## src/rtl/alu_arbiter.sv

```systemverilog
// -----------------------------------------------------------------------------
// alu_arbiter
// Two-requester round-robin front end for a single shared combinational ALU.
// One operation is in flight at a time: IDLE (accept) -> EXEC (ALU evaluates
// registered operands) -> RESP (hold response until the owner takes it).
//
// Parameters
//   RR_INIT      requester holding round-robin priority after reset
// Ports
//   clk          clock, rising edge
//   rst_n        asynchronous active-low reset
//   req_valid    [1:0]  per-requester request valid
//   req_ready    [1:0]  per-requester accept (IDLE only, at most one bit)
//   req_a/req_b  [63:0] operands, requester i in bits [32i+31:32i]
//   req_op       [7:0]  op codes, requester i in bits [4i+3:4i]
//   rsp_valid    [1:0]  one-hot response valid (RESP only)
//   rsp_ready    [1:0]  per-requester response accept
//   rsp_result   [31:0] shared response result
//   rsp_ovf             shared response signed-overflow flag
//   alu_srca/alu_srcb/alu_op  registered operands/op to the shared ALU
//   alu_result/alu_overflow   combinational ALU outputs
// -----------------------------------------------------------------------------
module alu_arbiter #(
    parameter logic RR_INIT = 1'b0
) (
    input  logic        clk,
    input  logic        rst_n,
    input  logic [1:0]  req_valid,
    output logic [1:0]  req_ready,
    input  logic [63:0] req_a,
    input  logic [63:0] req_b,
    input  logic [7:0]  req_op,
    output logic [1:0]  rsp_valid,
    input  logic [1:0]  rsp_ready,
    output logic [31:0] rsp_result,
    output logic        rsp_ovf,
    output logic [31:0] alu_srca,
    output logic [31:0] alu_srcb,
    output logic [3:0]  alu_op,
    input  logic [31:0] alu_result,
    input  logic        alu_overflow
);

    typedef enum logic [1:0] {
        IDLE = 2'b00,
        EXEC = 2'b01,
        RESP = 2'b10
    } state_t;

    state_t      state_r;
    state_t      state_next_s;
    logic        rr_ptr_r;
    logic        owner_r;
    logic [31:0] srca_r;
    logic [31:0] srcb_r;
    logic [3:0]  op_r;
    logic [31:0] result_r;
    logic        ovf_r;
    logic [1:0]  rsp_valid_r;

    logic        grant_valid_s;
    logic        grant_s;
    logic [1:0]  ready_s;
    logic        req_hs_s;
    logic        rsp_hs_s;

    // One-hot decode of a requester index.
    function automatic logic [1:0] onehot2(input logic sel);
        return sel ? 2'b10 : 2'b01;
    endfunction

    // Grant selection: round-robin pointer only breaks ties.
    always_comb begin
        grant_valid_s = 1'b0;
        grant_s       = rr_ptr_r;
        case (req_valid)
            2'b11: begin
                grant_valid_s = 1'b1;
                grant_s       = rr_ptr_r;
            end
            2'b10: begin
                grant_valid_s = 1'b1;
                grant_s       = 1'b1;
            end
            2'b01: begin
                grant_valid_s = 1'b1;
                grant_s       = 1'b0;
            end
            default: begin
                grant_valid_s = 1'b0;
                grant_s       = rr_ptr_r;
            end
        endcase
    end

    // Request accept: only in IDLE, and held low while reset is asserted so
    // nothing is accepted during the reset window.
    always_comb begin
        ready_s = 2'b00;
        if ((state_r == IDLE) && grant_valid_s && rst_n) begin
            ready_s = onehot2(grant_s);
        end else begin
            ready_s = 2'b00;
        end
    end

    // ready_s is only ever set on a valid requester, so any ready bit is a handshake.
    assign req_hs_s = |(ready_s & req_valid);
    assign rsp_hs_s = (state_r == RESP) && rsp_ready[owner_r];

    // Next-state decode.
    always_comb begin
        state_next_s = state_r;
        case (state_r)
            IDLE: begin
                if (req_hs_s) begin
                    state_next_s = EXEC;
                end else begin
                    state_next_s = IDLE;
                end
            end
            EXEC: begin
                state_next_s = RESP;
            end
            RESP: begin
                if (rsp_hs_s) begin
                    state_next_s = IDLE;
                end else begin
                    state_next_s = RESP;
                end
            end
            default: begin
                state_next_s = IDLE;
            end
        endcase
    end

    // State, response-valid and round-robin pointer registers.
    always_ff @(posedge clk or negedge rst_n) begin
        if (!rst_n) begin
            state_r     <= IDLE;
            rsp_valid_r <= 2'b00;
            rr_ptr_r    <= RR_INIT;
        end else begin
            state_r <= state_next_s;
            // owner_r is already stable when RESP is entered from EXEC.
            rsp_valid_r <= (state_next_s == RESP) ? onehot2(owner_r) : 2'b00;
            if (req_hs_s) begin
                rr_ptr_r <= ~grant_s;
            end else begin
                rr_ptr_r <= rr_ptr_r;
            end
        end
    end

    // Operand/op/owner capture on request handshake.
    always_ff @(posedge clk or negedge rst_n) begin
        if (!rst_n) begin
            srca_r  <= 32'h0000_0000;
            srcb_r  <= 32'h0000_0000;
            op_r    <= 4'h0;
            owner_r <= 1'b0;
        end else if (req_hs_s) begin
            srca_r  <= grant_s ? req_a[63:32] : req_a[31:0];
            srcb_r  <= grant_s ? req_b[63:32] : req_b[31:0];
            op_r    <= grant_s ? req_op[7:4]  : req_op[3:0];
            owner_r <= grant_s;
        end else begin
            srca_r  <= srca_r;
            srcb_r  <= srcb_r;
            op_r    <= op_r;
            owner_r <= owner_r;
        end
    end

    // Response capture from the ALU at the end of EXEC.
    always_ff @(posedge clk or negedge rst_n) begin
        if (!rst_n) begin
            result_r <= 32'h0000_0000;
            ovf_r    <= 1'b0;
        end else if (state_r == EXEC) begin
            result_r <= alu_result;
            ovf_r    <= alu_overflow;
        end else begin
            result_r <= result_r;
            ovf_r    <= ovf_r;
        end
    end

    assign req_ready  = ready_s;
    assign rsp_valid  = rsp_valid_r;
    assign rsp_result = result_r;
    assign rsp_ovf    = ovf_r;
    assign alu_srca   = srca_r;
    assign alu_srcb   = srcb_r;
    assign alu_op     = op_r;

endmodule

```

## config.mk

```make
export PLATFORM = ihp-sg13g2
export DESIGN_NAME = alu_arbiter
export DESIGN_NICKNAME = d
export VERILOG_FILES = /design/src/rtl/alu_arbiter.sv
export SDC_FILE = /design/constraint.sdc
export NUM_CORES = 1
export LEC_CHECK = 0
export BUFFER_PORTS_ARGS = -buffer_cell sg13g2_buf_2
export CAP_MARGIN = 20
export CORE_ASPECT_RATIO = 2
export CORE_UTILIZATION = 41
export CTS_CLUSTER_DIAMETER = 50
export DETAILED_ROUTE_END_ITERATION = 10
export PLACE_DENSITY = 0.73
export SETUP_SLACK_MARGIN = 0.02
export SYNTH_ARGS = -nofsm -noshare
export SYNTH_HDL_FRONTEND = slang
export SYNTH_SLANG_ARGS = --single-unit
```

## constraint.sdc

```tcl
create_clock -name clk -period 0.9 [get_ports clk]
set_input_delay 0.045 -clock clk [delete_from_list [all_inputs] [get_ports clk]]
set_output_delay 0.045 -clock clk [all_outputs]
set_load 0.05 [all_outputs]
```

# Word-level counts from Yosys, hierarchy flattened
# Index checks and enable logic that the tools add are counted.
# op_classes
order_cmp,1
eq_ne,6
n_mux,14
bitwise_logic,2
n_reduce_logical,6
# op_table
cell,n
$mux 32,2
$mux 2,5
$eq 2x2->1 const B,4
$pmux 2 s3,1
$eq 2x1->1 const B,2
$mux 1,4
$mux 4,1
$logic_and 1x1->1,3
$reduce_or 3->1,1
$and 2x2->2,1
$logic_not 2->1,1
$lt 1x2->1 const B,1
$pmux 1 s2,1
$reduce_or 2->1,1
$not 1->1,1
# word_totals
register_bits,107
in_bits,175
out_inout_bits,105
wordCells,38

# Longest topological paths before layout
# Gate-level depths: netlist of the first run.
# depth
depth_word,12
depth_mapped,6
mapped_depth_nobuf,4

# Least setup slack after synthesis of the first run
# No wires, ideal clock.
# synth_path
kind,flip-flop to flip-flop
start,register state_r[0]
end,register srca_r[0] (netlist: alu_srca[0])
arrival_time_ns,0.766
required_time_ns,0.773
path_slack_ns,0.007
stages_incl_launch_ff,7
n_path_buf,2
period_less_slack_ns,0.893
cell_sequence,dfrbpq_1 nor2_2 and4_1 buf_8 buf_4 a22oi_1 o21ai_1
# synth_between
elab_chain_cells,6
# synth_rtl
item,line_no,source
"start, declared",50,state_t state_r;
"start signal, assigned",145,state_r <= state_next_s;
$logic_not 2->1,100,if ((state_r == IDLE) && grant_valid_s && rst_n) begin
$logic_and 1x1->1 (2 in a row),100,
$mux 2,100,
net req_ready[0],29,"output logic [1:0] req_ready,"
$and 2x2->2,108,assign req_hs_s = |(ready_s & req_valid);
$reduce_or 2->1,108,
"end signal, assigned",164,srca_r <= grant_s ? req_a[63:32] : req_a[31:0];
"end signal, assigned",169,srca_r <= srca_r;
"end, declared",54,logic [31:0] srca_r;
# The timed path passes the listed nets, and every way through them passes these cells.
# A chain may end at the register's enable or synchronous reset.

# Worst setup path after layout of the first run
# layout_path
start,register state_r[1]
end,register srcb_r[24] (netlist: alu_srcb[24])
# layout_between
elab_chain_cells,6
# layout_rtl
item,line_no,source
$logic_not 2->1,100,
$logic_and 1x1->1 (2 in a row),100,
$mux 2,100,
$and 2x2->2,108,
$reduce_or 2->1,108,
"end signal, assigned",165,srcb_r <= grant_s ? req_b[63:32] : req_b[31:0];
"end signal, assigned",170,srcb_r <= srcb_r;
"end, declared",55,logic [31:0] srcb_r;
# No other way between the ends.

==> reports/metrics.yaml, run 1 <==
dpl.cell_count: 717
worst-slew-pin-transition_ps: 232
n_tap_cell: 0
postSynthCellCount: 390
ys_warn_count: 1
ys.flop_type: "dfrbpq_1"
status: "finished with violations"
setup.worst_path.start_class: "flop"
cts_tree: "built"
fin_cells: 928
yosys-top-cells-area: "dfrbpq_1 64%, a22oi_1 9.0%, o21ai_1 7.6%, mux2_1 7.3%, inv_1 4.6%"
ys_seq_area_share_pct: 63.8
drtIter0Drc: 646
cap_violations: 0
cts_sinks: 107
io_buffer_count: 279
worst_slack_ps: -251
antenna_cells: 0
clkSlewWorstSetupHoldPaths_ps: 30
antenna_found_initial: 0
die_h_um: 235
pwr-share-comb_pct: 41.9
synth_largest_area_cell: "dfrbpq_1"
drv_fanout: 1
clock_latency_ps: 300
switching_share_pct: 34.1
metal3_length_um: 12800
worstPathCellList: "nor2_2 -> and4_2 -> buf_8 -> buf_1 -> buf_8 -> buf_8 -> buf_8 -> a22oi_1 -> o21ai_1"
syn_area_sq_um: 8220
rr_worst_depth: 9
min_period_ps: 1150
rows: 52
pwr-share-seq_pct: 41.7
critPathMaxFanout: 8
cp_common_cell: "buf_8"
wl_metal2_um: 17100
cp.arrival_ps: 1310
area_delta_synth_final_pct: 94.2
final_layout_size_suffix_gt1_share_pct: 39.9
cpPeakStageDelay_ps: 200
synth_top_area_share_pct: 63.8
internal_power_w: 0.0164
wirelength_um: 32800
p_leak_nw: 462
worstPathRequired_ps: 1060
design_area_sq_um: 16000
hold_violations: 0
timing.fmax_ghz: 0.869
overflow: 0
dr.pass1.iters: 5
relSlewSlack_pct: 90.7
cts_made_buffers: 17
crit_cells: 9
ir_drop_mv: 17.2
violations: "fanout limit, setup timing"
synth_top_cells_by_count: "107 x dfrbpq_1, 70 x inv_1, 69 x o21ai_1, 68 x a22oi_1, 33 x mux2_1"
core_sq_um: 19600
start_util_pct: 41.9
synth.avg_cell_area_sq_um: 21.1
finalSetupViolCount: 94
place_area_sq_um: 11300
rsz0062_at_grt: "yes"
finalWeightedCongestion: 0.630
vias: 5572
grt_pass1_vias: 5394
p_sw_w: 0.00848
hold_class: "input pin to async pin"
clockPowerShare_pct: 16.4
drc: 0
grt_usage_pct: 12.9
cts-root-buf: "buf_8"
pwr_density_cell_nw_per_um2: 1550
yosysMostFrequentCell: "dfrbpq_1"
nets: 1100
cp-end-kind: "flop"
worst-path-buf-inv: 5
crit_slowest_cell: "and4_2"
fin_util_pct: 81.4
drv_slew: 0
die_w_um: 135
die_area_sq_um: 31800
clk_path_buf_depth: 2
metal4_length_um: 2880
clock_skew_ps: 10.2
drtAntennaViolNets: 0
ioPinCount: 280
via_per_inst: 6.00
grt_pass1_wl_um: 43800
wire_per_inst_um: 35.3
syn-num-nets: 565
period_share_pct: 128
hpwl_um: 19200
ys_seq_elements: 107
critical-path-top-delay-family: "buffers and inverters"
htreeDepth: 4
crit_type: "flop to flop"
grt_max_degree: 17
ys_types: 20
-- through the flow --
stage | total power [W] | setup TNS (ps) | hold slack, ps | setup WS [ps]
final | 0.0248 | -12790 | 79.6 | -251
after global routing | 0.0256 | -16150 | 78.0 | -298
after CTS | 0.0241 | -9890 | -37.2 | -224
after detailed placement | 0.0190 | -4510 | 235 | -123
after global placement | 0.0189 | -3000 | 235 | -71.6
after floorplan | 0.0159 | 0 | 142 | 43.7
-- metal layers --
metal / part of all wire, % / global-route usage (%)
Metal2: 52 / 35.0
Metal3: 39 / 17.1
Metal4: 8.8 / 1.63
Metal5: 0.058 / 0
-- cell usage in the layout (no fill, tap or decap), types with 2 or more instances in the layout --
cell type      synthesis  routed
buf_16                 2      43
buf_8                  6      22
and2_1                 2       2
inv_1                 70      75
dfrbpq_1             107     105
mux2_1                33      33
dlygate4sd3_1          0     169
buf_2                  6     289
dfrbpq_2               0       2
o21ai_1               69      69
buf_1                  0      29
buf_4                 13       8
a22oi_1               68      68
nand2b_1               2       2
a21oi_2                0       2
-- kinds of logic (layout without fill, tap and decap cells) --
group / Yosys count / count (layout) / share of synthesized area, %
compound gates: 140 / 140 / 17.0
flops: 107 / 107 / 63.8
buf+inv: 98 / 636 / 10.5
mux: 33 / 33 / 7.28
simple gates: 12 / 12 / 1.46
-- sequential cells by signal (all words and copies together) (netlist names) --
signal,flops
alu_srca,32
rsp_result,32
rsp_ovf,1
owner_r,1
alu_srcb,32
rsp_valid,2
state_r,2
alu_op,4
rr_ptr_r,1
-- power groups by stage --
stage,logic (W),clock network [W],registers [W]
final,0.0104,0.00406,0.0104
after global routing,0.0108,0.00427,0.0105
after detailed placement,0.00874,0,0.0103
after global placement,0.00862,0,0.0102
after floorplan,0.00217,0,0.0137
after CTS,0.00977,0.00408,0.0103
-- final timing paths --
path	start	endpoint	slack (ps)
worst min-delay path	rst_n	state_r[1]	80
worst max-delay path	state_r[1]	alu_srcb[24]	-250
worst min register to register	alu_srcb[22]	alu_srcb[22]	300
min in group clk	rsp_ready[0]	state_r[1]	130
max in group asynchronous	rst_n	alu_srca[2]	340
worst max register to register	state_r[1]	alu_srcb[24]	-250
-- timing repair --
item                                   CTS  global route
endpoints found under the hold margin  101            17
setup buffers                           44             9
hold buffers                           152            17
cloned                                   0             0
pin swaps                               10            45
gates resized for setup                 53            31
setup endpoints to repair              101           108
-- area by class of cell --
class	count	area, sq um
clock buffer	17	749
clock inverter	5	27.2
fill	569	3650
inverter	71	392
multi-input combinational	185	2130
sequential	107	5250
timing repair buffer	543	7430
Power figures use the tool's default switching activity.
==> run 2, diff against run 1 <==
--- a/config.mk
+++ b/config.mk
@@ -11,6 +11,7 @@
 export CORE_UTILIZATION = 41
 export CTS_CLUSTER_DIAMETER = 50
 export DETAILED_ROUTE_END_ITERATION = 10
+export MAX_ROUTING_LAYER = Metal4
 export PLACE_DENSITY = 0.73
 export SETUP_SLACK_MARGIN = 0.02
 export SYNTH_ARGS = -nofsm -noshare
==> run 2 against run 1 <==
Compared with the run above: the flow still finishes with violations (fanout limit, setup timing); critical path depth unchanged; clock power about the same; highest routed layer is now Metal4; largest power group unchanged; sequential share of layout area rose by 0.25 points.
==> reports/metrics.yaml, run 2 (synthesized netlist as in run 1, its figures left out) <==
period_share_pct: 125  # -3.2 points
finalWeightedCongestion: 0.796  # +26%
finalSetupViolCount: 99  # +5.3%
status: "finished with violations"
overflow: 0  # unchanged
clock_skew_ps: 6.75  # -3.48 ps
n_tap_cell: 0  # unchanged
start_util_pct: 41.9  # unchanged
antenna_found_initial: 0  # unchanged
ioPinCount: 280  # unchanged
grt_pass1_wl_um: 44100  # +0.59%
switching_share_pct: 34.2  # +0.077 points
htreeDepth: 4  # unchanged
die_h_um: 235  # unchanged
cts-root-buf: "buf_8"
cts_sinks: 107  # unchanged
nets: 1097  # -0.27%
clkSlewWorstSetupHoldPaths_ps: 30  # about the same
drv_slew: 0  # unchanged
critPathMaxFanout: 7  # -1
clk_path_buf_depth: 2  # unchanged
clockPowerShare_pct: 16.3  # about the same
io_buffer_count: 279  # unchanged
hold_class: "input pin to flop"
hpwl_um: 19200  # unchanged
rsz0062_at_grt: "yes"
area_delta_synth_final_pct: 92.8
relSlewSlack_pct: 90.0  # -0.71 points
design_area_sq_um: 15900  # -0.73%
fill_cells: 594  # +4.4%
drv_fanout: 1  # unchanged
p_leak_nw: 463  # +0.32%
cap_violations: 0  # unchanged
layout_common_cells: "291 x buf_2, 168 x dlygate4sd3_1, 104 x dfrbpq_1, 75 x inv_1, 69 x o21ai_1"
pwr-share-seq_pct: 41.9  # +0.2 points
worstPathCellList: "nor2_2 -> and4_2 -> buf_8 -> buf_16 -> buf_2 -> buf_16 -> buf_8 -> a22oi_1 -> o21ai_1"
pwr_density_cell_nw_per_um2: 1560  # +0.55%
vias: 5566  # -0.11%
cp-end-kind: "flop"
setup.worst_path.start_class: "flop"
drtIter0Drc: 579  # -10%
fin_util_pct: 80.8  # -0.59 points
clock_latency_ps: 300  # about the same
violations: "fanout limit, setup timing"
die_w_um: 135  # unchanged
cp.arrival_ps: 1280  # -30 ps
cts_tree: "built"
rows: 52  # unchanged
internal_power_w: 0.0163  # -0.30%
worstPathRequired_ps: 1060  # about the same
grt_usage_pct: 17.8  # +4.9 points
final_common_cell: "buf_2"
grt_max_degree: 17  # unchanged
worst-path-buf-inv: 5  # unchanged
crit_slowest_cell: "and4_2"
antenna_cells: 0  # unchanged
final_layout_size_suffix_gt1_share_pct: 40.3  # +0.45 points
timing.fmax_ghz: 0.891  # +2.6%
pwr-share-comb_pct: 41.9  # about the same
grt_pass1_vias: 5414  # +0.37%
ir_drop_mv: 14.9  # -13%
p_sw_w: 0.00848  # about the same
die_area_sq_um: 31800  # unchanged
worst_slack_ps: -222  # +28.6 ps
cpPeakStageDelay_ps: 200  # about the same
wire_per_inst_um: 35.4  # +0.24%
core_sq_um: 19600  # unchanged
worst-slew-pin-transition_ps: 250  # +17.7 ps
min_period_ps: 1120  # -28.6 ps
via_per_inst: 6.02  # +0.22%
crit_type: "flop to flop"
wirelength_um: 32700  # about the same
cts_made_buffers: 17  # unchanged
critical-path-top-delay-family: "buffers and inverters"
place_area_sq_um: 11300  # unchanged
dr.pass1.iters: 5  # unchanged
drtAntennaViolNets: 0  # unchanged
drc: 0  # unchanged
hold_violations: 0  # unchanged
## run 2: final cells by class
cell class / count / area (sq um) / area share, %
multi-input combinational: 185 / 2140 / 13.5
timing repair buffer: 540 / 7310 / 46.1
inverter: 71 / 392 / 2.47
clock inverter: 5 / 27.2 / 0.172
clock buffer: 17 / 749 / 4.73
sequential: 107 / 5250 / 33.1
## run 2: power groups by stage
stage / sequential, W / clock, W / combinational, W
after floorplan: 0.0137 / 0 / 0.00217
after global placement: 0.0102 / 0 / 0.00862
after detailed placement: 0.0103 / 0 / 0.00874
after CTS: 0.0103 / 0.00408 / 0.00977
after global routing: 0.0105 / 0.00425 / 0.0108
final: 0.0104 / 0.00404 / 0.0104
## run 2: through the flow
stage / hold WS [ps] / TNS (ps) / cells / power (W) / setup slack [ps]
3_5_place_dp: 235 / -4510 / 717 / 0.0190 / -123
4_1_cts: -37.2 / -9890 / 906 / 0.0241 / -224
6_report: 13.3 / -11870 / 925 / 0.0248 / -222
2_1_floorplan: 142 / 0 / 390 / 0.0159 / 43.7
3_3_place_gp: 235 / -3000 / 717 / 0.0189 / -71.6
5_1_grt: 13.6 / -15780 / 925 / 0.0255 / -272
## run 2: final timing paths
path                            slack [ps]           end  cells after the start         start
worst max register to register        -220   alu_srca[2]                      9    state_r[1]
worst min-delay path                    10   alu_srcb[7]                      3      req_b[7]
worst min register to register         290  alu_srca[16]                      2  alu_srca[16]
max in group asynchronous              350  alu_srcb[30]                      4         rst_n
worst max-delay path                  -220   alu_srca[2]                      9    state_r[1]
min in group asynchronous               80    state_r[0]                      2         rst_n
## run 2: routing by layer
layer / GRT usage [%] / part of all wire (%) / vias to the layer above / wire, um
Metal2: 34.8 / 51 / 2647 / 16700
Metal1: - / - / 2508 / -
Metal3: 17.1 / 39 / 411 / 12700
Metal4: 1.86 / 10 / 0 / 3380
Metal5: - / 0 / - / 0
## run 2: worst register-to-register path, stage delays in order (launching register included)
cell      delay [ps]
dfrbpq_2         190
nor2_2            90
and4_2           200
buf_8             90
buf_16            70
buf_2             90
buf_16            80
buf_8             60
a22oi_1           60
o21ai_1           60
## run 2: timing repair
action	CTS	global route
gates resized for setup	53	31
hold buffers	152	16
setup buffers	44	8
hold endpoints to repair	101	16
setup endpoints to repair	101	108
pin swaps	10	44
==> run 3, diff against run 2 <==
--- a/config.mk
+++ b/config.mk
@@ -13,6 +13,7 @@
 export DETAILED_ROUTE_END_ITERATION = 10
 export MAX_ROUTING_LAYER = Metal4
 export PLACE_DENSITY = 0.73
+export RECOVER_POWER = 25
 export SETUP_SLACK_MARGIN = 0.02
 export SYNTH_ARGS = -nofsm -noshare
 export SYNTH_HDL_FRONTEND = slang
==> run 3 against run 2 <==
Compared with the run above: the flow still finishes with violations (fanout limit, setup timing); clock skew about the same; sequential share of layout area about the same; design area decreased by 0.14%; total power barely moved; setup slack got worse by 0.88 ps; cell count is the same; hold slack worse by 1.4 ps; die area unchanged; critical path depth is the same; utilization fell by 0.11 points; register-to-register slack is essentially flat; clock power barely moved; highest routed layer unchanged.
==> reports/metrics.yaml, run 3 (synthesized netlist as in run 1, its figures left out) <==
design_area_sq_um: 15800  # -0.14%
drtAntennaViolNets: 0  # unchanged
clk_path_buf_depth: 2  # unchanged
hold_ws_ps: 12.0  # -1.37 ps
start_util_pct: 41.9  # unchanged
ir_drop_mv: 14.9  # about the same
cts-root-buf: "buf_8"
critical-path-top-delay-family: "buffers and inverters"
rr_worst_depth: 9  # unchanged
cp-end-kind: "flop"
worst-slew-pin-transition_ps: 250  # +0.0982 ps
clock_latency_ps: 300  # about the same
p_leak_nw: 464  # about the same
hold_class: "input pin to flop"
multi_input_area_sq_um: 2140  # unchanged
cpPeakStageDelay_ps: 190  # about the same
rows: 52  # unchanged
ioPinCount: 280  # unchanged
grt_pass1_wl_um: 44100  # unchanged
nets: 1097  # unchanged
drv_fanout: 1  # unchanged
crit_cells: 9  # unchanged
hpwl_um: 19200  # unchanged
layout_common_cells: "287 x buf_2, 168 x dlygate4sd3_1, 104 x dfrbpq_1, 75 x inv_1, 69 x o21ai_1"
grt_usage_pct: 17.8  # unchanged
dr.pass1.iters: 5  # unchanged
period_share_pct: 125  # about the same
pwr_density_cell_nw_per_um2: 1570  # +0.11%
n_tap_cell: 0  # unchanged
final_layout_size_suffix_gt1_share_pct: 39.7  # -0.65 points
timing.fmax_ghz: 0.891  # about the same
core_sq_um: 19600  # unchanged
clkSlewWorstSetupHoldPaths_ps: 30  # about the same
critPathMaxFanout: 5  # -2
clock_skew_ps: 6.27  # -0.481 ps
finalSetupViolCount: 99  # unchanged
seq_area_sq_um: 5250  # unchanged
cts_sinks: 107  # unchanged
antenna_found_initial: 0  # unchanged
via_per_inst: 6.09  # +1.1%
cts_tree: "built"
setup.worst_path.start_class: "flop"
hold_violations: 0  # unchanged
final_common_cell: "buf_2"
crit_path_end: "alu_op[3]"
regToRegEndpoint: "alu_op[3]"
crit_slowest_cell: "and4_1"
grt_pass1_vias: 5414  # unchanged
htreeDepth: 4  # unchanged
overflow: 0  # unchanged
worst_slack_ps: -223  # -0.882 ps
fill_cells: 596  # +0.34%
drv_slew: 0  # unchanged
worst-path-buf-inv: 5  # unchanged
die_h_um: 235  # unchanged
cap_violations: 0  # unchanged
drtIter0Drc: 579  # unchanged
worstPathCellList: "buf_2 -> nand2_2 -> and4_1 -> buf_2 -> buf_16 -> buf_16 -> buf_8 -> a22oi_1 -> o21ai_1"
r2r_slack_ps: -220  # about the same
r2r_start: "rr_ptr_r"
crit_type: "flop to flop"
cts_made_buffers: 17  # unchanged
crit_start: "rr_ptr_r"
status: "finished with violations"
antenna_cells: 0  # unchanged
area_delta_synth_final_pct: 92.5
relSlewSlack_pct: 90.0  # about the same
wirelength_um: 32800  # about the same
rsz0062_at_grt: "yes"
vias: 5630  # +1.1%
worstPathRequired_ps: 1060  # about the same
min_period_ps: 1120  # +0.882 ps
io_buffer_count: 279  # unchanged
violations: "fanout limit, setup timing"
die_w_um: 135  # unchanged
die_area_sq_um: 31800  # unchanged
place_area_sq_um: 11300  # unchanged
wire_per_inst_um: 35.4  # about the same
drc: 0  # unchanged
finalWeightedCongestion: 0.796  # unchanged
grt_max_degree: 17  # unchanged
cp.arrival_ps: 1290  # about the same
==> run 3: cell types whose count changed in the layout (fill, tap and decap cells not counted) <==
cell   delta
buf_1     +6
buf_2     -4
buf_4     -2
==> run 3: what timing repair did <==
item	4_1_cts	5_1_grt
hold buffers	152	16
endpoints found under the setup margin	101	108
hold endpoints to repair	101	16
gates resized for setup	53	31
pin swaps	10	44
setup buffers	44	8
==> run 3: through the flow <==
step	TNS, ps	power (W)	setup slack, ps	instances	utilization (%)
after floorplan	0	0.0159	43.7	390	-
after detailed placement	-4510	0.0190	-123	717	57.6
after global routing	-15800	0.0255	-272	925	80.7
final	-11780	0.0248	-223	925	80.7
after global placement	-3000	0.0189	-71.6	717	57.6
after CTS	-9890	0.0241	-224	906	77.8
==> run 3: how the worst min path moves through the flow <==
stage	to	from	cells past startpoint	slack [ps]
6_report	alu_srcb[7]	req_b[7]	3	10
5_1_grt	alu_srcb[7]	req_b[7]	3	10
4_1_cts	alu_srca[9]	req_a[9]	3	-40
3_5_place_dp	rsp_result[19]	alu_result[19]	2	240
3_3_place_gp	alu_srcb[25]	req_b[57]	3	230
2_1_floorplan	alu_op[0]	rst_n	0	140
==> run 3: where the power goes <==
part,switching (W),internal [W],total (W)
Combinational,0.00628,0.00410,0.0104
Clock,0.00136,0.00268,0.00404
Sequential,0.000843,0.00953,0.0104
==> run 3: final cells by class <==
type                    count  area share (%)
repair buffers            540            46.0
flip-flops and latches    107            33.1
multi-input cells         185            13.5
clock buffers              17            4.73
inverters                  71            2.47
clock inverters             5           0.172
==> run 3: worst min-delay path: stages <==
cell and delay (ps):
buf_2 60, a22oi_1 90, o21ai_1 50
==> run 3: per-layer routing <==
| metal | vias up | wire length, um | GRT usage, % | part of all wire (%) |
|---|---|---|---|---|
| Metal4 | 0 | 3520 | 1.86 | 11 |
| Metal3 | 432 | 12700 | 17.1 | 39 |
| Metal2 | 2690 | 16600 | 34.8 | 51 |
| Metal5 | - | 0 | - | 0 |
| Metal1 | 2508 | - | - | - |
